**src/rtl/ps2_host_tx_pkg.sv**
```systemverilog
// Shared definitions for the PS/2 host transmitter and its line filter:
// FSM state encoding, error codes, frame length and microsecond-to-cycle helper.
package ps2_host_tx_pkg;

  typedef enum logic [2:0] {
    ST_IDLE,
    ST_INHIBIT,
    ST_RTS,
    ST_SHIFT,
    ST_ACK,
    ST_WAIT_IDLE
  } state_t;

  localparam logic [1:0] ERR_NONE     = 2'b00;
  localparam logic [1:0] ERR_NACK     = 2'b01;
  localparam logic [1:0] ERR_START_TO = 2'b10;
  localparam logic [1:0] ERR_XFER_TO  = 2'b11;

  // data bits 0-7, parity, stop
  localparam int FRAME_BITS = 10;

  // 64-bit intermediate so 100 MHz x 15000 us does not overflow
  function automatic int us_to_cycles(input int clk_hz, input int us);
    return int'((longint'(clk_hz) * longint'(us)) / longint'(1_000_000));
  endfunction

  function automatic int max_int(input int a, input int b);
    return (a > b) ? a : b;
  endfunction

endpackage

```
**src/rtl/ps2_host_tx_line_filter.sv**
```systemverilog
// Synchroniser plus stability filter for one raw PS/2 pin.
// level idles high (bus pull-up); fall is a one-cycle strobe on a filtered 1->0 change.
module ps2_host_tx_line_filter #(
  parameter int FILTER_LEN = 8
) (
  input  logic clk,
  input  logic rst,
  input  logic pin,
  output logic level,
  output logic fall
);

  localparam int             CW       = $clog2(FILTER_LEN + 1);
  localparam logic [CW-1:0]  CNT_LOAD = CW'(FILTER_LEN - 1);

  logic [1:0]    sync_q;
  logic [CW-1:0] cnt_q;

  // two-flop synchroniser for the asynchronous pin
  always_ff @(posedge clk) begin
    if (rst) sync_q <= 2'b11;
    else     sync_q <= {sync_q[0], pin};
  end

  // level changes only after FILTER_LEN consecutive samples disagree with it
  always_ff @(posedge clk) begin
    if (rst) begin
      level <= 1'b1;
      cnt_q <= CNT_LOAD;
      fall  <= 1'b0;
    end else begin
      fall <= 1'b0;
      if (sync_q[1] == level) begin
        cnt_q <= CNT_LOAD;
      end else if (cnt_q == '0) begin
        level <= sync_q[1];
        cnt_q <= CNT_LOAD;
        fall  <= level;
      end else begin
        cnt_q <= cnt_q - 1'b1;
      end
    end
  end

endmodule

```
**src/rtl/ps2_host_tx.sv**
```systemverilog
// PS/2 host-to-device command transmitter (inhibit, request-to-send, 10-bit shift, ACK check).
// Optional start/transfer watchdog enabled by defining PS2_TX_TIMEOUT_EN.
//
// state        | meaning
// -------------|--------------------------------------------------------
// ST_IDLE      | lines released, tx_ready high, waiting for tx_valid
// ST_INHIBIT   | clock held low for INHIBIT_US
// ST_RTS       | clock and data low (start bit) for RTS_US
// ST_SHIFT     | clock released; each device fall presents the next bit
// ST_ACK       | waiting for the ACK fall, data sampled there
// ST_WAIT_IDLE | waiting for both lines high, then done pulse
module ps2_host_tx
  import ps2_host_tx_pkg::*;
#(
  parameter int CLK_HZ           = 100_000_000,
  parameter int INHIBIT_US       = 120,
  parameter int RTS_US           = 2,
  parameter int FILTER_LEN       = 8,
  parameter int START_TIMEOUT_US = 15000,
  parameter int XFER_TIMEOUT_US  = 2000
) (
  input  logic       clk,
  input  logic       rst,
  input  logic       ps2_clk,
  input  logic       ps2_data,
  output logic       ps2_clk_oe,
  output logic       ps2_data_oe,
  input  logic [7:0] tx_data,
  input  logic       tx_valid,
  output logic       tx_ready,
  output logic       busy,
  output logic       done,
  output logic       err,
  output logic [1:0] err_code
);

  localparam int INHIBIT_CYC = us_to_cycles(CLK_HZ, INHIBIT_US);
  localparam int RTS_CYC     = us_to_cycles(CLK_HZ, RTS_US);
`ifdef PS2_TX_TIMEOUT_EN
  localparam int START_CYC = us_to_cycles(CLK_HZ, START_TIMEOUT_US);
  localparam int XFER_CYC  = us_to_cycles(CLK_HZ, XFER_TIMEOUT_US);
  localparam int TMR_MAX   = max_int(max_int(INHIBIT_CYC, RTS_CYC), max_int(START_CYC, XFER_CYC));
`else
  // timeout parameters stay on the interface so both builds instantiate identically
  localparam int TIMEOUT_CFG_UNUSED = START_TIMEOUT_US + XFER_TIMEOUT_US;
  localparam int TMR_MAX = max_int(INHIBIT_CYC, RTS_CYC);
`endif
  localparam int TMR_W = $clog2(TMR_MAX + 1);

  state_t           state_q, state_d;
  logic [TMR_W-1:0] timer_q, timer_d;
  logic [3:0]       bitcnt_q, bitcnt_d;
  logic [9:0]       frame_q, frame_d;
  logic             data_oe_q, data_oe_d;
  logic [1:0]       err_code_q, err_code_d;
  logic             done_q, done_d;
  logic             err_q, err_d;

  logic clk_filt, clk_fall, data_filt, data_fall_unused;

  ps2_host_tx_line_filter #(.FILTER_LEN(FILTER_LEN)) u_clk_filter (
    .clk   (clk),
    .rst   (rst),
    .pin   (ps2_clk),
    .level (clk_filt),
    .fall  (clk_fall)
  );

  ps2_host_tx_line_filter #(.FILTER_LEN(FILTER_LEN)) u_data_filter (
    .clk   (clk),
    .rst   (rst),
    .pin   (ps2_data),
    .level (data_filt),
    .fall  (data_fall_unused)
  );

  // state and datapath registers
  always_ff @(posedge clk) begin
    if (rst) begin
      state_q    <= ST_IDLE;
      timer_q    <= '0;
      bitcnt_q   <= '0;
      frame_q    <= '0;
      data_oe_q  <= 1'b0;
      err_code_q <= ERR_NONE;
      done_q     <= 1'b0;
      err_q      <= 1'b0;
    end else begin
      state_q    <= state_d;
      timer_q    <= timer_d;
      bitcnt_q   <= bitcnt_d;
      frame_q    <= frame_d;
      data_oe_q  <= data_oe_d;
      err_code_q <= err_code_d;
      done_q     <= done_d;
      err_q      <= err_d;
    end
  end

  // next-state, timer down-count and line drive
  always_comb begin
    state_d     = state_q;
    timer_d     = timer_q;
    bitcnt_d    = bitcnt_q;
    frame_d     = frame_q;
    data_oe_d   = data_oe_q;
    err_code_d  = err_code_q;
    done_d      = 1'b0;
    err_d       = 1'b0;
    ps2_clk_oe  = 1'b0;
    ps2_data_oe = 1'b0;
    tx_ready    = 1'b0;
    busy        = 1'b1;

    if (timer_q != '0) timer_d = timer_q - 1'b1;

    case (state_q)
      ST_IDLE: begin
        tx_ready = 1'b1;
        busy     = 1'b0;
        if (tx_valid) begin
          frame_d    = {1'b1, ~^tx_data, tx_data};
          err_code_d = ERR_NONE;
          timer_d    = TMR_W'(INHIBIT_CYC - 1);
          state_d    = ST_INHIBIT;
        end
      end
      ST_INHIBIT: begin
        ps2_clk_oe = 1'b1;
        if (timer_q == '0) begin
          timer_d = TMR_W'(RTS_CYC - 1);
          state_d = ST_RTS;
        end
      end
      ST_RTS: begin
        ps2_clk_oe  = 1'b1;
        ps2_data_oe = 1'b1;
        if (timer_q == '0) begin
          bitcnt_d  = '0;
          data_oe_d = 1'b1;
`ifdef PS2_TX_TIMEOUT_EN
          timer_d   = TMR_W'(START_CYC - 1);
`endif
          state_d   = ST_SHIFT;
        end
      end
      ST_SHIFT: begin
        ps2_data_oe = data_oe_q;
        if (clk_fall) begin
          data_oe_d = ~frame_q[bitcnt_q];
          bitcnt_d  = bitcnt_q + 4'd1;
`ifdef PS2_TX_TIMEOUT_EN
          if (bitcnt_q == '0) timer_d = TMR_W'(XFER_CYC - 1);
`endif
          if (bitcnt_q == 4'(FRAME_BITS - 1)) state_d = ST_ACK;
        end
`ifdef PS2_TX_TIMEOUT_EN
        else if (timer_q == '0) begin
          err_code_d = (bitcnt_q == '0) ? ERR_START_TO : ERR_XFER_TO;
          err_d      = 1'b1;
          data_oe_d  = 1'b0;
          state_d    = ST_IDLE;
        end
`endif
      end
      ST_ACK: begin
        if (clk_fall) begin
          err_code_d = data_filt ? ERR_NACK : ERR_NONE;
          state_d    = ST_WAIT_IDLE;
        end
`ifdef PS2_TX_TIMEOUT_EN
        else if (timer_q == '0) begin
          err_code_d = ERR_XFER_TO;
          err_d      = 1'b1;
          state_d    = ST_IDLE;
        end
`endif
      end
      ST_WAIT_IDLE: begin
        if (clk_filt && data_filt) begin
          done_d  = 1'b1;
          err_d   = (err_code_q == ERR_NACK);
          state_d = ST_IDLE;
        end
      end
      default: state_d = ST_IDLE;
    endcase
  end

  assign done     = done_q;
  assign err      = err_q;
  assign err_code = err_code_q;

endmodule
```
**config.mk**
```make
export PLATFORM = asap7
export DESIGN_NAME = ps2_host_tx
export DESIGN_NICKNAME = d
export VERILOG_FILES = /design/src/rtl/ps2_host_tx_pkg.sv /design/src/rtl/ps2_host_tx_line_filter.sv /design/src/rtl/ps2_host_tx.sv
export SDC_FILE = /design/constraint.sdc
export NUM_CORES = 1
export LEC_CHECK = 0
export BUFFER_PORTS_ARGS = -buffer_cell BUFx2_ASAP7_75t_R
export CAP_MARGIN = 25
export CORE_MARGIN = 1.5
export CORE_UTILIZATION = 60
export CORNER = TC
export DETAILED_ROUTE_END_ITERATION = 8
export GPL_TIMING_DRIVEN = 0
export PLACE_DENSITY = 0.88
export SYNTH_ARGS = -nofsm -noshare
export SYNTH_HDL_FRONTEND = slang
export SYNTH_SLANG_ARGS = --single-unit
```
**constraint.sdc**
```tcl
# times in ps, capacitances in fF
create_clock -name clk -period 320 [get_ports clk]
set_input_delay 48 -clock clk [delete_from_list [all_inputs] [get_ports clk]]
set_output_delay 48 -clock clk [all_outputs]
set_load 3 [all_outputs]
```
# Word level (Yosys, flattened, before mapping)
# Index checks and enable logic that the tools add are counted.
# totals
reg_bits	51
latch_bits	0
ram_bits	0
rom_bits	0
out_inout_bits	8
mem_count	0
# op_classes
n_addsub	4
multipliers	0
div	0
magnitude_cmp	1
n_eq_ne	16
shift	0
n_mux	29
bitwise	6
n_reduce_logical	21
# op_table
operator	count
$mux W14	3
$pmux W14 S2	1
$mux W3	7
$pmux W3 S6	1
$logic_not A14 Y1	1
$reduce_bool A14 Y1	1
$sub A14 B1 Y14 const B	1
$reduce_or A3 Y1	4
$ne A2 B2 Y1 const B	5
$logic_not A4 Y1	2
$mux W1	8
$mux W4	2
$pmux W4 S2	1
$reduce_xnor A8 Y1	1
$sub A4 B1 Y4 const B	2
$reduce_and A7 Y1	1
$eq A3 B2 Y1 const B	2
$eq A3 B3 Y1 const B	2
$not A1 Y1	6
$reduce_and A2 Y1	3
$reduce_and A3 Y1	2
$lt A4 B5 Y1 const B	1
$add A4 B1 Y4 const B	1
$bmux W1 S4	1
12 further kinds	18

# Depth between registers and ports, before layout
# Gate-level depths: netlist of run 1.
# logic_depth
depth_word	5
ltp_mapped	6

# By module
# Synthesis of run 1 repeated with hierarchy kept, for this count alone.
# hier_totals
hier_cells	291
area_unflattened_um2	39.060
# modules_own_cells
mod	n_inst	cells_per_inst	area_each_um2	seq_area_each_um2
ps2_host_tx	1	235	30.516	10.206
ps2_host_tx_line_filter	2	28	4.272	2.333

# Worst setup path after synthesis of run 1
# Ideal clock, no wire load.
# synth_path
kind	flip-flop to flip-flop
from	register timer_q[1]
to	register state_q[0]
setup_ps	6.8
arrival_ps	261.6
required_ps	313.2
setup_slack_ps	51.6
stages_incl_launch_ff	7
n_path_buf	1
synth_period_minus_slack_ps	268.4
path_cell_list	DFFHQNx1 > AND4x2 > AND4x1 > BUFx6f > NOR3x1 > OR5x1 > OA211x2
# synth_between
elab_chain_cells	3
word_cells_on_any_way	4
classes_between	eq/ne: 2; reduce/logical: 2
# synth_rtl
element	line	text
from (decl)	ps2_host_tx.sv:51	logic [TMR_W-1:0] timer_q, timer_d;
from (signal assigned)	ps2_host_tx.sv:90	timer_q <= timer_d;
$logic_not A14 Y1 *	ps2_host_tx.sv:130, ps2_host_tx.sv:138	
$ne A2 B2 Y1 (no line)	n/a	
$reduce_and A7 Y1 (no line) *	n/a	
to (signal assigned)	ps2_host_tx.sv:89	state_q <= state_d;
to (decl)	ps2_host_tx.sv:50	state_t state_q, state_d;
# Every way passes the cells marked *; elsewhere a longest branch is shown, timed or not.
# A chain may end at the register's enable or synchronous reset.

# Worst setup path in the final report of run 1
# layout_path
from	register state_q[1]
to	output port ps2_data_oe
# layout_between
elab_chain_cells	2
word_cells_on_any_way	3
classes_between	eq/ne: 2; mux: 1
# layout_rtl
element	line	text
$eq A3 B2 Y1	ps2_host_tx.sv:117	case (state_q)
$pmux W1 S2 *	ps2_host_tx.sv:117	
to (decl)	ps2_host_tx.sv:27	output logic ps2_data_oe,
# Marks and branches as above.

==> flow_summary.rst, run 1 <==
.. list-table::
   :header-rows: 1

   * - Metric
     - Value
   * - Maximum fanout along the worst path
     - 10
   * - Post-route cell area
     - 40.9 sq um
   * - CTS tree
     - done
   * - Net Switching
     - approximately 0.00012 W
   * - Slew at the pin with the worst max-slew slack
     - roughly 60 ps
   * - Startpoint of the worst register-to-register path
     - timer_q[0]$_SDFF_PP0_
   * - IO Port Bufs
     - 19
   * - Most used DFF post-synth
     - DFFHQNx1
   * - Skew final
     - 8.76 ps
   * - Beginning of the worst hold path
     - ps2_clk
   * - Setup_tns
     - 0 ps
   * - Cell area power density
     - about 9700 nW/um^2
   * - Post-synthesis instance area
     - 37.0 sq um
   * - Num Clock Sinks
     - 50
   * - Placed inst area
     - roughly 40 sq um
   * - Vias in the first global route
     - ~2.2k
   * - Average size of a mapped cell
     - approximately 0.13 sq um
   * - Post-DR vias/cell
     - approximately 6.6
   * - Routability congestion estimate
     - 0.564
   * - Count of endpoints failing hold in the final timing report
     - 0
   * - Required time at the worst-slack endpoint
     - 272 ps
   * - Clk pwr share
     - 0.238
   * - Net count after synthesis
     - roughly 300
   * - Post-route ant nets
     - 0
   * - Async set-or-reset flop fraction in the synthesized netlist
     - 0
   * - Number of cells in the finished layout apart from fillers
     - ~370
   * - Hold crit path type
     - in2reg
   * - Peak supply drop
     - 3700 uV
   * - Routed length per instance
     - roughly 1.6 um
   * - Crit Path Class
     - reg2out
   * - Result of the run
     - finished clean
   * - DP Worst Slack
     - 39.3 ps
   * - First-pass GRT wire length
     - slightly below 1000 um
   * - Die extent in x
     - approximately 11 um
   * - TritonCTS Buffers
     - 5
   * - Cell chosen for the clock root
     - BUFx2
   * - Post-route worst setup slack
     - approximately 13 ps
   * - Share of final-layout standard cells stronger than drive strength 1
     - 0.383
   * - Detail Placement HPWL
     - about 440 um
   * - Post-synthesis sequential area ratio
     - 0.394
   * - First-iteration detailed-routing DRC count
     - 30
   * - Unrepaired setup endpoints after global routing
     - no
   * - Net Sw Frac
     - 0.290
   * - 1st-pass router iterations
     - 4
   * - Achievable frequency
     - 3.26 GHz
   * - Clock latency at the later pin of the worst-skew pair
     - a little under 60 ps
   * - Total wire length
     - a little under 600 um
   * - Int Pwr
     - 0.000282 W
   * - Cells after Synth
     - roughly 290
   * - Yosys synthesis warning count
     - 1
   * - Category of the worst setup path capture point
     - output pin
   * - Number of DRC violations after detailed routing
     - 0
   * - Worst relative slew slack
     - 0.818
   * - Setup violators final
     - 0
   * - Max-cap violations
     - 0
   * - Area Overhead vs Synth
     - 10.5%
   * - Starting density of the core
     - 0.626
   * - Number of hold-repair buffers added at the cts stage
     - 0
   * - All-Layer GR Usage
     - 0.0598
   * - Reg2Reg Setup Slack
     - about 34 ps
   * - Count of cell types in the netlist
     - 31
   * - Buffers from clock root to sink, at most
     - 2
   * - Floorplan Core Area
     - 59.2 sq um
   * - Leakage Power
     - about 35 nW
   * - Pin count of the biggest net entering global routing
     - 17
   * - Number of placed instances, taps included
     - roughly 360
   * - Register bit count reported by yosys
     - 50
   * - Number of placed I/O pins
     - 21
   * - DIE HEIGHT
     - 10.9 um
   * - Min-Delay Endpoint
     - u_clk_filter.sync_q[0]$_SDFF_PP1_
   * - Critical Path Start Type
     - register
   * - Overall via count from detail_route
     - 2,441
   * - Fin nets
     - between 300 and 400
   * - Combinational fraction of design power
     - 0.235
   * - Fin util
     - 0.691
   * - Global route total overflow
     - 0
   * - Cell depth of the worst min-delay path
     - 2
   * - # rows
     - 28
   * - Sequential share of power
     - 0.528
   * - Reg-to-reg endpoint
     - state_q[0]$_SDFFE_PP0P_
   * - Period utilisation layout
     - 0.960
   * - H-tree levels
     - 2
   * - Total inserted antenna cells
     - 0
   * - Arrival time worst endpoint
     - around 260 ps
   * - Final Slew Violations
     - 0
   * - Worst-path clk slew
     - ~50 ps
   * - Register-to-Register Path Depth
     - 6
   * - Final period demand of the worst path
     - a little over 300 ps
   * - Total die area
     - around 120 sq um
==> worst max-delay path: stages, from the launching register on <==
cell and delay (ps):
DFFHQNx1 63, BUFx2 38, INVx2 20, AND2x2 31, OA21x2 24, BUFx2 22
==> layout make-up <==
class | instances | area (sq um)
multi-input cells | 189 | 19.8
fillers | 302 | 18.3
flip-flops and latches | 50 | 14.6
well taps | 56 | 1.63
repair buffers | 20 | 1.47
inverters | 32 | 1.41
plain buffers | 16 | 1.24
clock buffers | 6 | 0.569
clock inverters | 2 | 0.190
tie cells | 1 | 0.0437
==> cells in the final DEF, fill, tap and decap left out, types with 6 or more instances in the layout <==
cell	Yosys	layout
BUFx2	15	39
NOR2x1	19	19
AND4x1	7	7
AND3x1	18	18
DFFHQNx1	50	50
OR2x2	7	7
INVx1	32	31
OR3x1	11	11
AO21x1	14	14
NAND2x1	20	20
AND2x2	16	16
OA21x2	12	12
OR4x1	6	6
XNOR2x2	15	15
OA211x2	18	18
AOI21x1	6	6
==> sequential cells by signal, summed over array words and instances, names as in the netlist, 2 cells and up <==
signal / flops
u_data_filter.cnt_q: 4
timer_q: 14
state_q: 3
bitcnt_q: 4
u_clk_filter.sync_q: 2
frame_q: 10
u_clk_filter.cnt_q: 4
u_data_filter.sync_q: 2
==> how the worst max path moves through the flow <==
stage | start | end | cells after the start
after floorplan | timer_q[1]$_SDFF_PP0_ | state_q[0]$_SDFFE_PP0P_ | 6
after global placement | timer_q[0]$_SDFF_PP0_ | state_q[0]$_SDFFE_PP0P_ | 6
after detailed placement | timer_q[0]$_SDFF_PP0_ | state_q[0]$_SDFFE_PP0P_ | 6
after CTS | state_q[1]$_SDFFE_PP0P_ | ps2_data_oe | 5
after global routing | state_q[1]$_SDFFE_PP0P_ | ps2_data_oe | 5
final | state_q[1]$_SDFFE_PP0P_ | ps2_data_oe | 5
==> kinds of logic (layout without fill, tap and decap cells) <==
family | after synthesis | after routing | share of synthesized area
xor gates and xnor gates | 17 | 17 | 0.0736
other | 1 | 1 | 0.00118
and+or+nand+nor | 112 | 112 | 0.277
DFF | 50 | 50 | 0.394
buffers and inverters | 48 | 76 | 0.0712
AOI/OAI and AO/OA | 60 | 60 | 0.183
==> power by group through the flow <==
stage          Clock (W)  Sequential [W]  Combinational, W
2_1_floorplan          0        0.000217         0.0000815
3_3_place_gp           0        0.000218         0.0000921
3_5_place_dp           0        0.000218         0.0000928
4_1_cts        0.0000951        0.000210         0.0000934
5_1_grt         0.000101        0.000210         0.0000975
6_report       0.0000944        0.000210         0.0000933
==> per-stage QoR <==
stage / total power (W) / hold WS [ps]
2_1_floorplan: 0.000298 / 45.7
3_3_place_gp: 0.000310 / 45.9
3_5_place_dp: 0.000311 / 45.9
4_1_cts: 0.000398 / 4.24
5_1_grt: 0.000409 / 1.19
6_report: 0.000397 / 5.26
==> per-layer routing <==
layer,vias to the layer above,wire [um],track usage
M7,-,0,0
M6,0,0,0
M5,0,23,0.0196
M4,21,40,0.0146
M3,112,280,0.118
M2,1279,238,0.137
M1,1029,-,-
==> cells in the mapped netlist (all sizes together) (3+ instances only) <==
| cell type | count | share of area |
|---|---|---|
| DFFHQN | 50 | 0.39 |
| INV | 32 | 0.038 |
| NAND2 | 20 | 0.047 |
| NOR2 | 19 | 0.045 |
| AND3 | 18 | 0.043 |
| OA211 | 18 | 0.057 |
| AND2 | 16 | 0.038 |
| BUF | 16 | 0.033 |
| XNOR2 | 15 | 0.065 |
| AO21 | 14 | 0.033 |
| OA21 | 12 | 0.033 |
| OR3 | 11 | 0.026 |
| AND4 | 9 | 0.026 |
| OR2 | 8 | 0.020 |
| OR4 | 7 | 0.020 |
| AOI21 | 6 | 0.019 |
| AO32 | 3 | 0.0094 |
==> repair_timing <==
item                                    in CTS  in global routing
gates cloned                                 0                  0
setup buffers                                1                  0
gates resized for setup                      0                  1
endpoints found under the setup margin       1                  1
(Power assumes the default switching activity.)
==> run 2, diff against run 1 <==
--- a/config.mk
+++ b/config.mk
@@ -7,8 +7,10 @@
 export LEC_CHECK = 0
 export BUFFER_PORTS_ARGS = -buffer_cell BUFx2_ASAP7_75t_R
 export CAP_MARGIN = 25
+export CELL_PAD_IN_SITES_DETAIL_PLACEMENT = 0
+export CELL_PAD_IN_SITES_GLOBAL_PLACEMENT = 1
 export CORE_MARGIN = 1.5
-export CORE_UTILIZATION = 60
+export CORE_UTILIZATION = 48
 export CORNER = TC
 export DETAILED_ROUTE_END_ITERATION = 8
 export GPL_TIMING_DRIVEN = 0
==> run 2 against run 1 <==
Against the previous run: clock skew decreased by 1.3 ps; count of clock-buffer cells in the layout increased by 1; sequential power about the same; flip-flop and latch count unchanged; power increased by 8.1%; final cell count increased by 2.7%.
==> flow_summary.rst, run 2 (synthesis results as in run 1) <==
.. list-table::
   :header-rows: 1

   * - Metric
     - Value
   * - Overall via count from detail_route
     - 2,462 (was 2,441)
   * - Area Overhead vs Synth
     - 12.5% (was 10.5%)
   * - Skew final
     - 7.42 ps (was 8.76 ps)
   * - Routability congestion estimate
     - 0.515 (was 0.564)
   * - Largest register FFs
     - 14 (unchanged)
   * - Worst Hold Margin
     - 13.6 ps (was 5.26 ps)
   * - Area of the multi-input gates
     - 19.8 sq um (unchanged)
   * - Hold crit path type
     - in2reg (unchanged)
   * - # rows
     - 32 (was 28)
   * - Cell chosen for the clock root
     - BUFx2 (unchanged)
   * - Final Slew Violations
     - 0 (unchanged)
   * - Floorplan Core Area
     - 75.6 sq um (was 59.2 sq um)
   * - Reg2Reg Setup Slack
     - 36 ps (was 34 ps)
   * - Cell seen most often among critical-path stages
     - BUFx2 (unchanged)
   * - Final period demand of the worst path
     - 308 ps (was 307 ps)
   * - Cell with the biggest individual delay on the critical path
     - DFFHQNx1 (unchanged)
   * - Largest regs
     - timer_q x14, frame_q x10 (unchanged)
   * - Combined flip-flop and latch cell area
     - 14.6 sq um (unchanged)
   * - TritonCTS Buffers
     - 5 (unchanged)
   * - Total die area
     - 139 sq um (was 118 sq um)
   * - Total wire length
     - 603 um (was 581 um)
   * - Number of DRC violations after detailed routing
     - 0 (unchanged)
   * - First-iteration detailed-routing DRC count
     - 82 (was 30)
   * - Vias in the first global route
     - 2,307 (was 2,238)
   * - Achievable frequency
     - 3.24 GHz (was 3.26 GHz)
   * - Commonest non-fill, non-tap cell in the layout
     - DFFHQNx1 (unchanged)
   * - DIE HEIGHT
     - 11.8 um (was 10.9 um)
   * - Number of placed I/O pins
     - 21 (unchanged)
   * - Peak supply drop
     - 2880 uV (was 3700 uV)
   * - Unrepaired setup endpoints after global routing
     - no (unchanged)
   * - All-Layer GR Usage
     - 0.0543 (was 0.0598)
   * - Global route total overflow
     - 0 (unchanged)
   * - Setup_tns
     - 0 ps (unchanged)
   * - Fillers
     - 407 (was 302)
   * - Pin count of the biggest net entering global routing
     - 17 (unchanged)
   * - Delay of the slowest cell on the worst path
     - 73 ps (was 63 ps)
   * - CTS tree
     - done (unchanged)
   * - IO Port Bufs
     - 19 (unchanged)
   * - Top register by number of flip-flops
     - timer_q (unchanged)
   * - Crit Path Class
     - reg2out (unchanged)
   * - Detail Route M4 WL
     - 33 um (was 40 um)
   * - Slew at the pin with the worst max-slew slack
     - 59.4 ps (was 58.3 ps)
   * - Cell area power density
     - 10,300 nW/um^2 (was 9710 nW/um^2)
   * - Routed length on M2
     - 267 um (was 238 um)
   * - Starting density of the core
     - 0.490 (was 0.626)
   * - Arrival time worst endpoint
     - 260 ps (was 259 ps)
   * - Max-cap violations
     - 0 (unchanged)
   * - Maximum fanout along the worst path
     - 10 (unchanged)
   * - Detail Placement HPWL
     - 451 um (was 436 um)
   * - Setup violators final
     - 0 (unchanged)
   * - First-pass GRT wire length
     - 999 um (was 966 um)
   * - Uppermost metal layer occupied by signal nets
     - M5 (unchanged)
   * - Worst relative slew slack
     - 0.814 (was 0.818)
   * - Category of the worst setup path capture point
     - output pin (unchanged)
   * - Share of final-layout standard cells stronger than drive strength 1
     - 0.387 (was 0.383)
   * - Count of endpoints failing hold in the final timing report
     - 0 (unchanged)
   * - Fin nets
     - 330 (was 328)
   * - Critical Path Start Type
     - register (unchanged)
   * - Num Clock Sinks
     - 50 (unchanged)
   * - Total inserted antenna cells
     - 0 (unchanged)
   * - Commonest cells after routing, fill and taps aside
     - 50 x DFFHQNx1, 40 x BUFx2, 31 x INVx1, 20 x NAND2x1, 19 x NOR2x1 (was 50 x DFFHQNx1, 39 x BUFx2, 31 x INVx1, 20 x NAND2x1, 19 x NOR2x1)
   * - Post-route ant nets
     - 0 (unchanged)
   * - Detail Route M3 WL
     - 278 um (was 280 um)
   * - Die extent in x
     - 11.8 um (was 10.9 um)
   * - Series of cell instances along the critical path
     - BUFx2 -> XOR2x2 -> NAND2x1 -> INVx1 -> BUFx2 (was BUFx2 -> INVx2 -> AND2x2 -> OA21x2 -> BUFx2)
   * - Result of the run
     - finished clean (unchanged)
   * - Leakage Power
     - 36.2 nW (was 35.4 nW)
   * - Required time at the worst-slack endpoint
     - 272 ps (about the same)
   * - Clock latency at the later pin of the worst-skew pair
     - 60 ps (was 59 ps)
   * - 1st-pass router iterations
     - 3 (was 4)
   * - Worst-path clk slew
     - 50 ps (about the same)
   * - Post-DR vias/cell
     - 6.45 (was 6.56)
   * - Buffers from clock root to sink, at most
     - 2 (unchanged)
   * - Period utilisation layout
     - 0.963 (was 0.960)
   * - H-tree levels
     - 2 (unchanged)
   * - Routed length per instance
     - 1.58 um (was 1.56 um)
-- run 2: cell types whose count changed in the layout (fill, tap and decap cells not counted), sizes merged --
cell	before	now
BUF	42	45
INV	34	33
-- run 2: layout make-up --
type | count | area share
well taps | 64 | 0.0448
clock buffers | 7 | 0.0241
multi-input cells | 189 | 0.475
tie cells | 1 | 0.00105
clock inverters | 1 | 0.00245
flip-flops and latches | 50 | 0.350
inverters | 32 | 0.0339
plain buffers | 16 | 0.0301
repair buffers | 22 | 0.0388
-- run 2: report_power, final --
group	internal (W)	leakage, nW	switching (W)
Clock	0.0000621	1.49	0.0000638
Sequential	0.000200	11.1	0.00000988
Combinational	0.0000499	23.7	0.0000439
-- run 2: path summary, 6_finish.rpt --
path,from,to,cells past startpoint
worst max-delay path,state_q[0]$_SDFFE_PP0P_,ps2_clk_oe,5
worst min-delay path,tx_data[5],frame_q[5]$_SDFFE_PP0P_,2
worst max register to register,timer_q[4]$_SDFF_PP0_,state_q[0]$_SDFFE_PP0P_,6
worst min register to register,u_clk_filter.sync_q[0]$_SDFF_PP1_,u_clk_filter.sync_q[1]$_SDFF_PP1_,1
-- run 2: stage by stage --
stage / cells / util / worst slack, ps / area [sq um] / total power [W]
final: 382 / 0.551 / 11.8 / 41.7 / 0.000429
after global routing: 382 / 0.551 / 1.62 / 41.7 / 0.000441
after CTS: 380 / 0.549 / 1.96 / 41.5 / 0.000430
after detailed placement: 371 / 0.533 / 40.2 / 40.3 / 0.000311
after global placement: 371 / 0.533 / 38.9 / 40.3 / 0.000311
after floorplan: 288 / - / 51.6 / 37.0 / 0.000298
-- run 2: repair_timing --
action	CTS	global route
hold buffers	0	2
resized for setup	0	2
endpoints found under the hold margin	0	2
gates cloned	0	0
setup endpoints to repair	1	1
setup buffers	1	0
-- run 2: routing by layer --
metal	up-vias	global-route usage
M4	21	0.0142
M3	71	0.106
M2	1337	0.127
M1	1033	-
M7	-	0
M6	0	0
M5	0	0.0173
-- run 2: worst max-delay path, delay by kind of cell, from the launching register on --
| kind | cells | cell delay (ps) |
|---|---|---|
| xor+xnor | 1 | 40 |
| buf+inv | 3 | 78 |
| flops | 1 | 73 |
| simple gates | 1 | 8 |
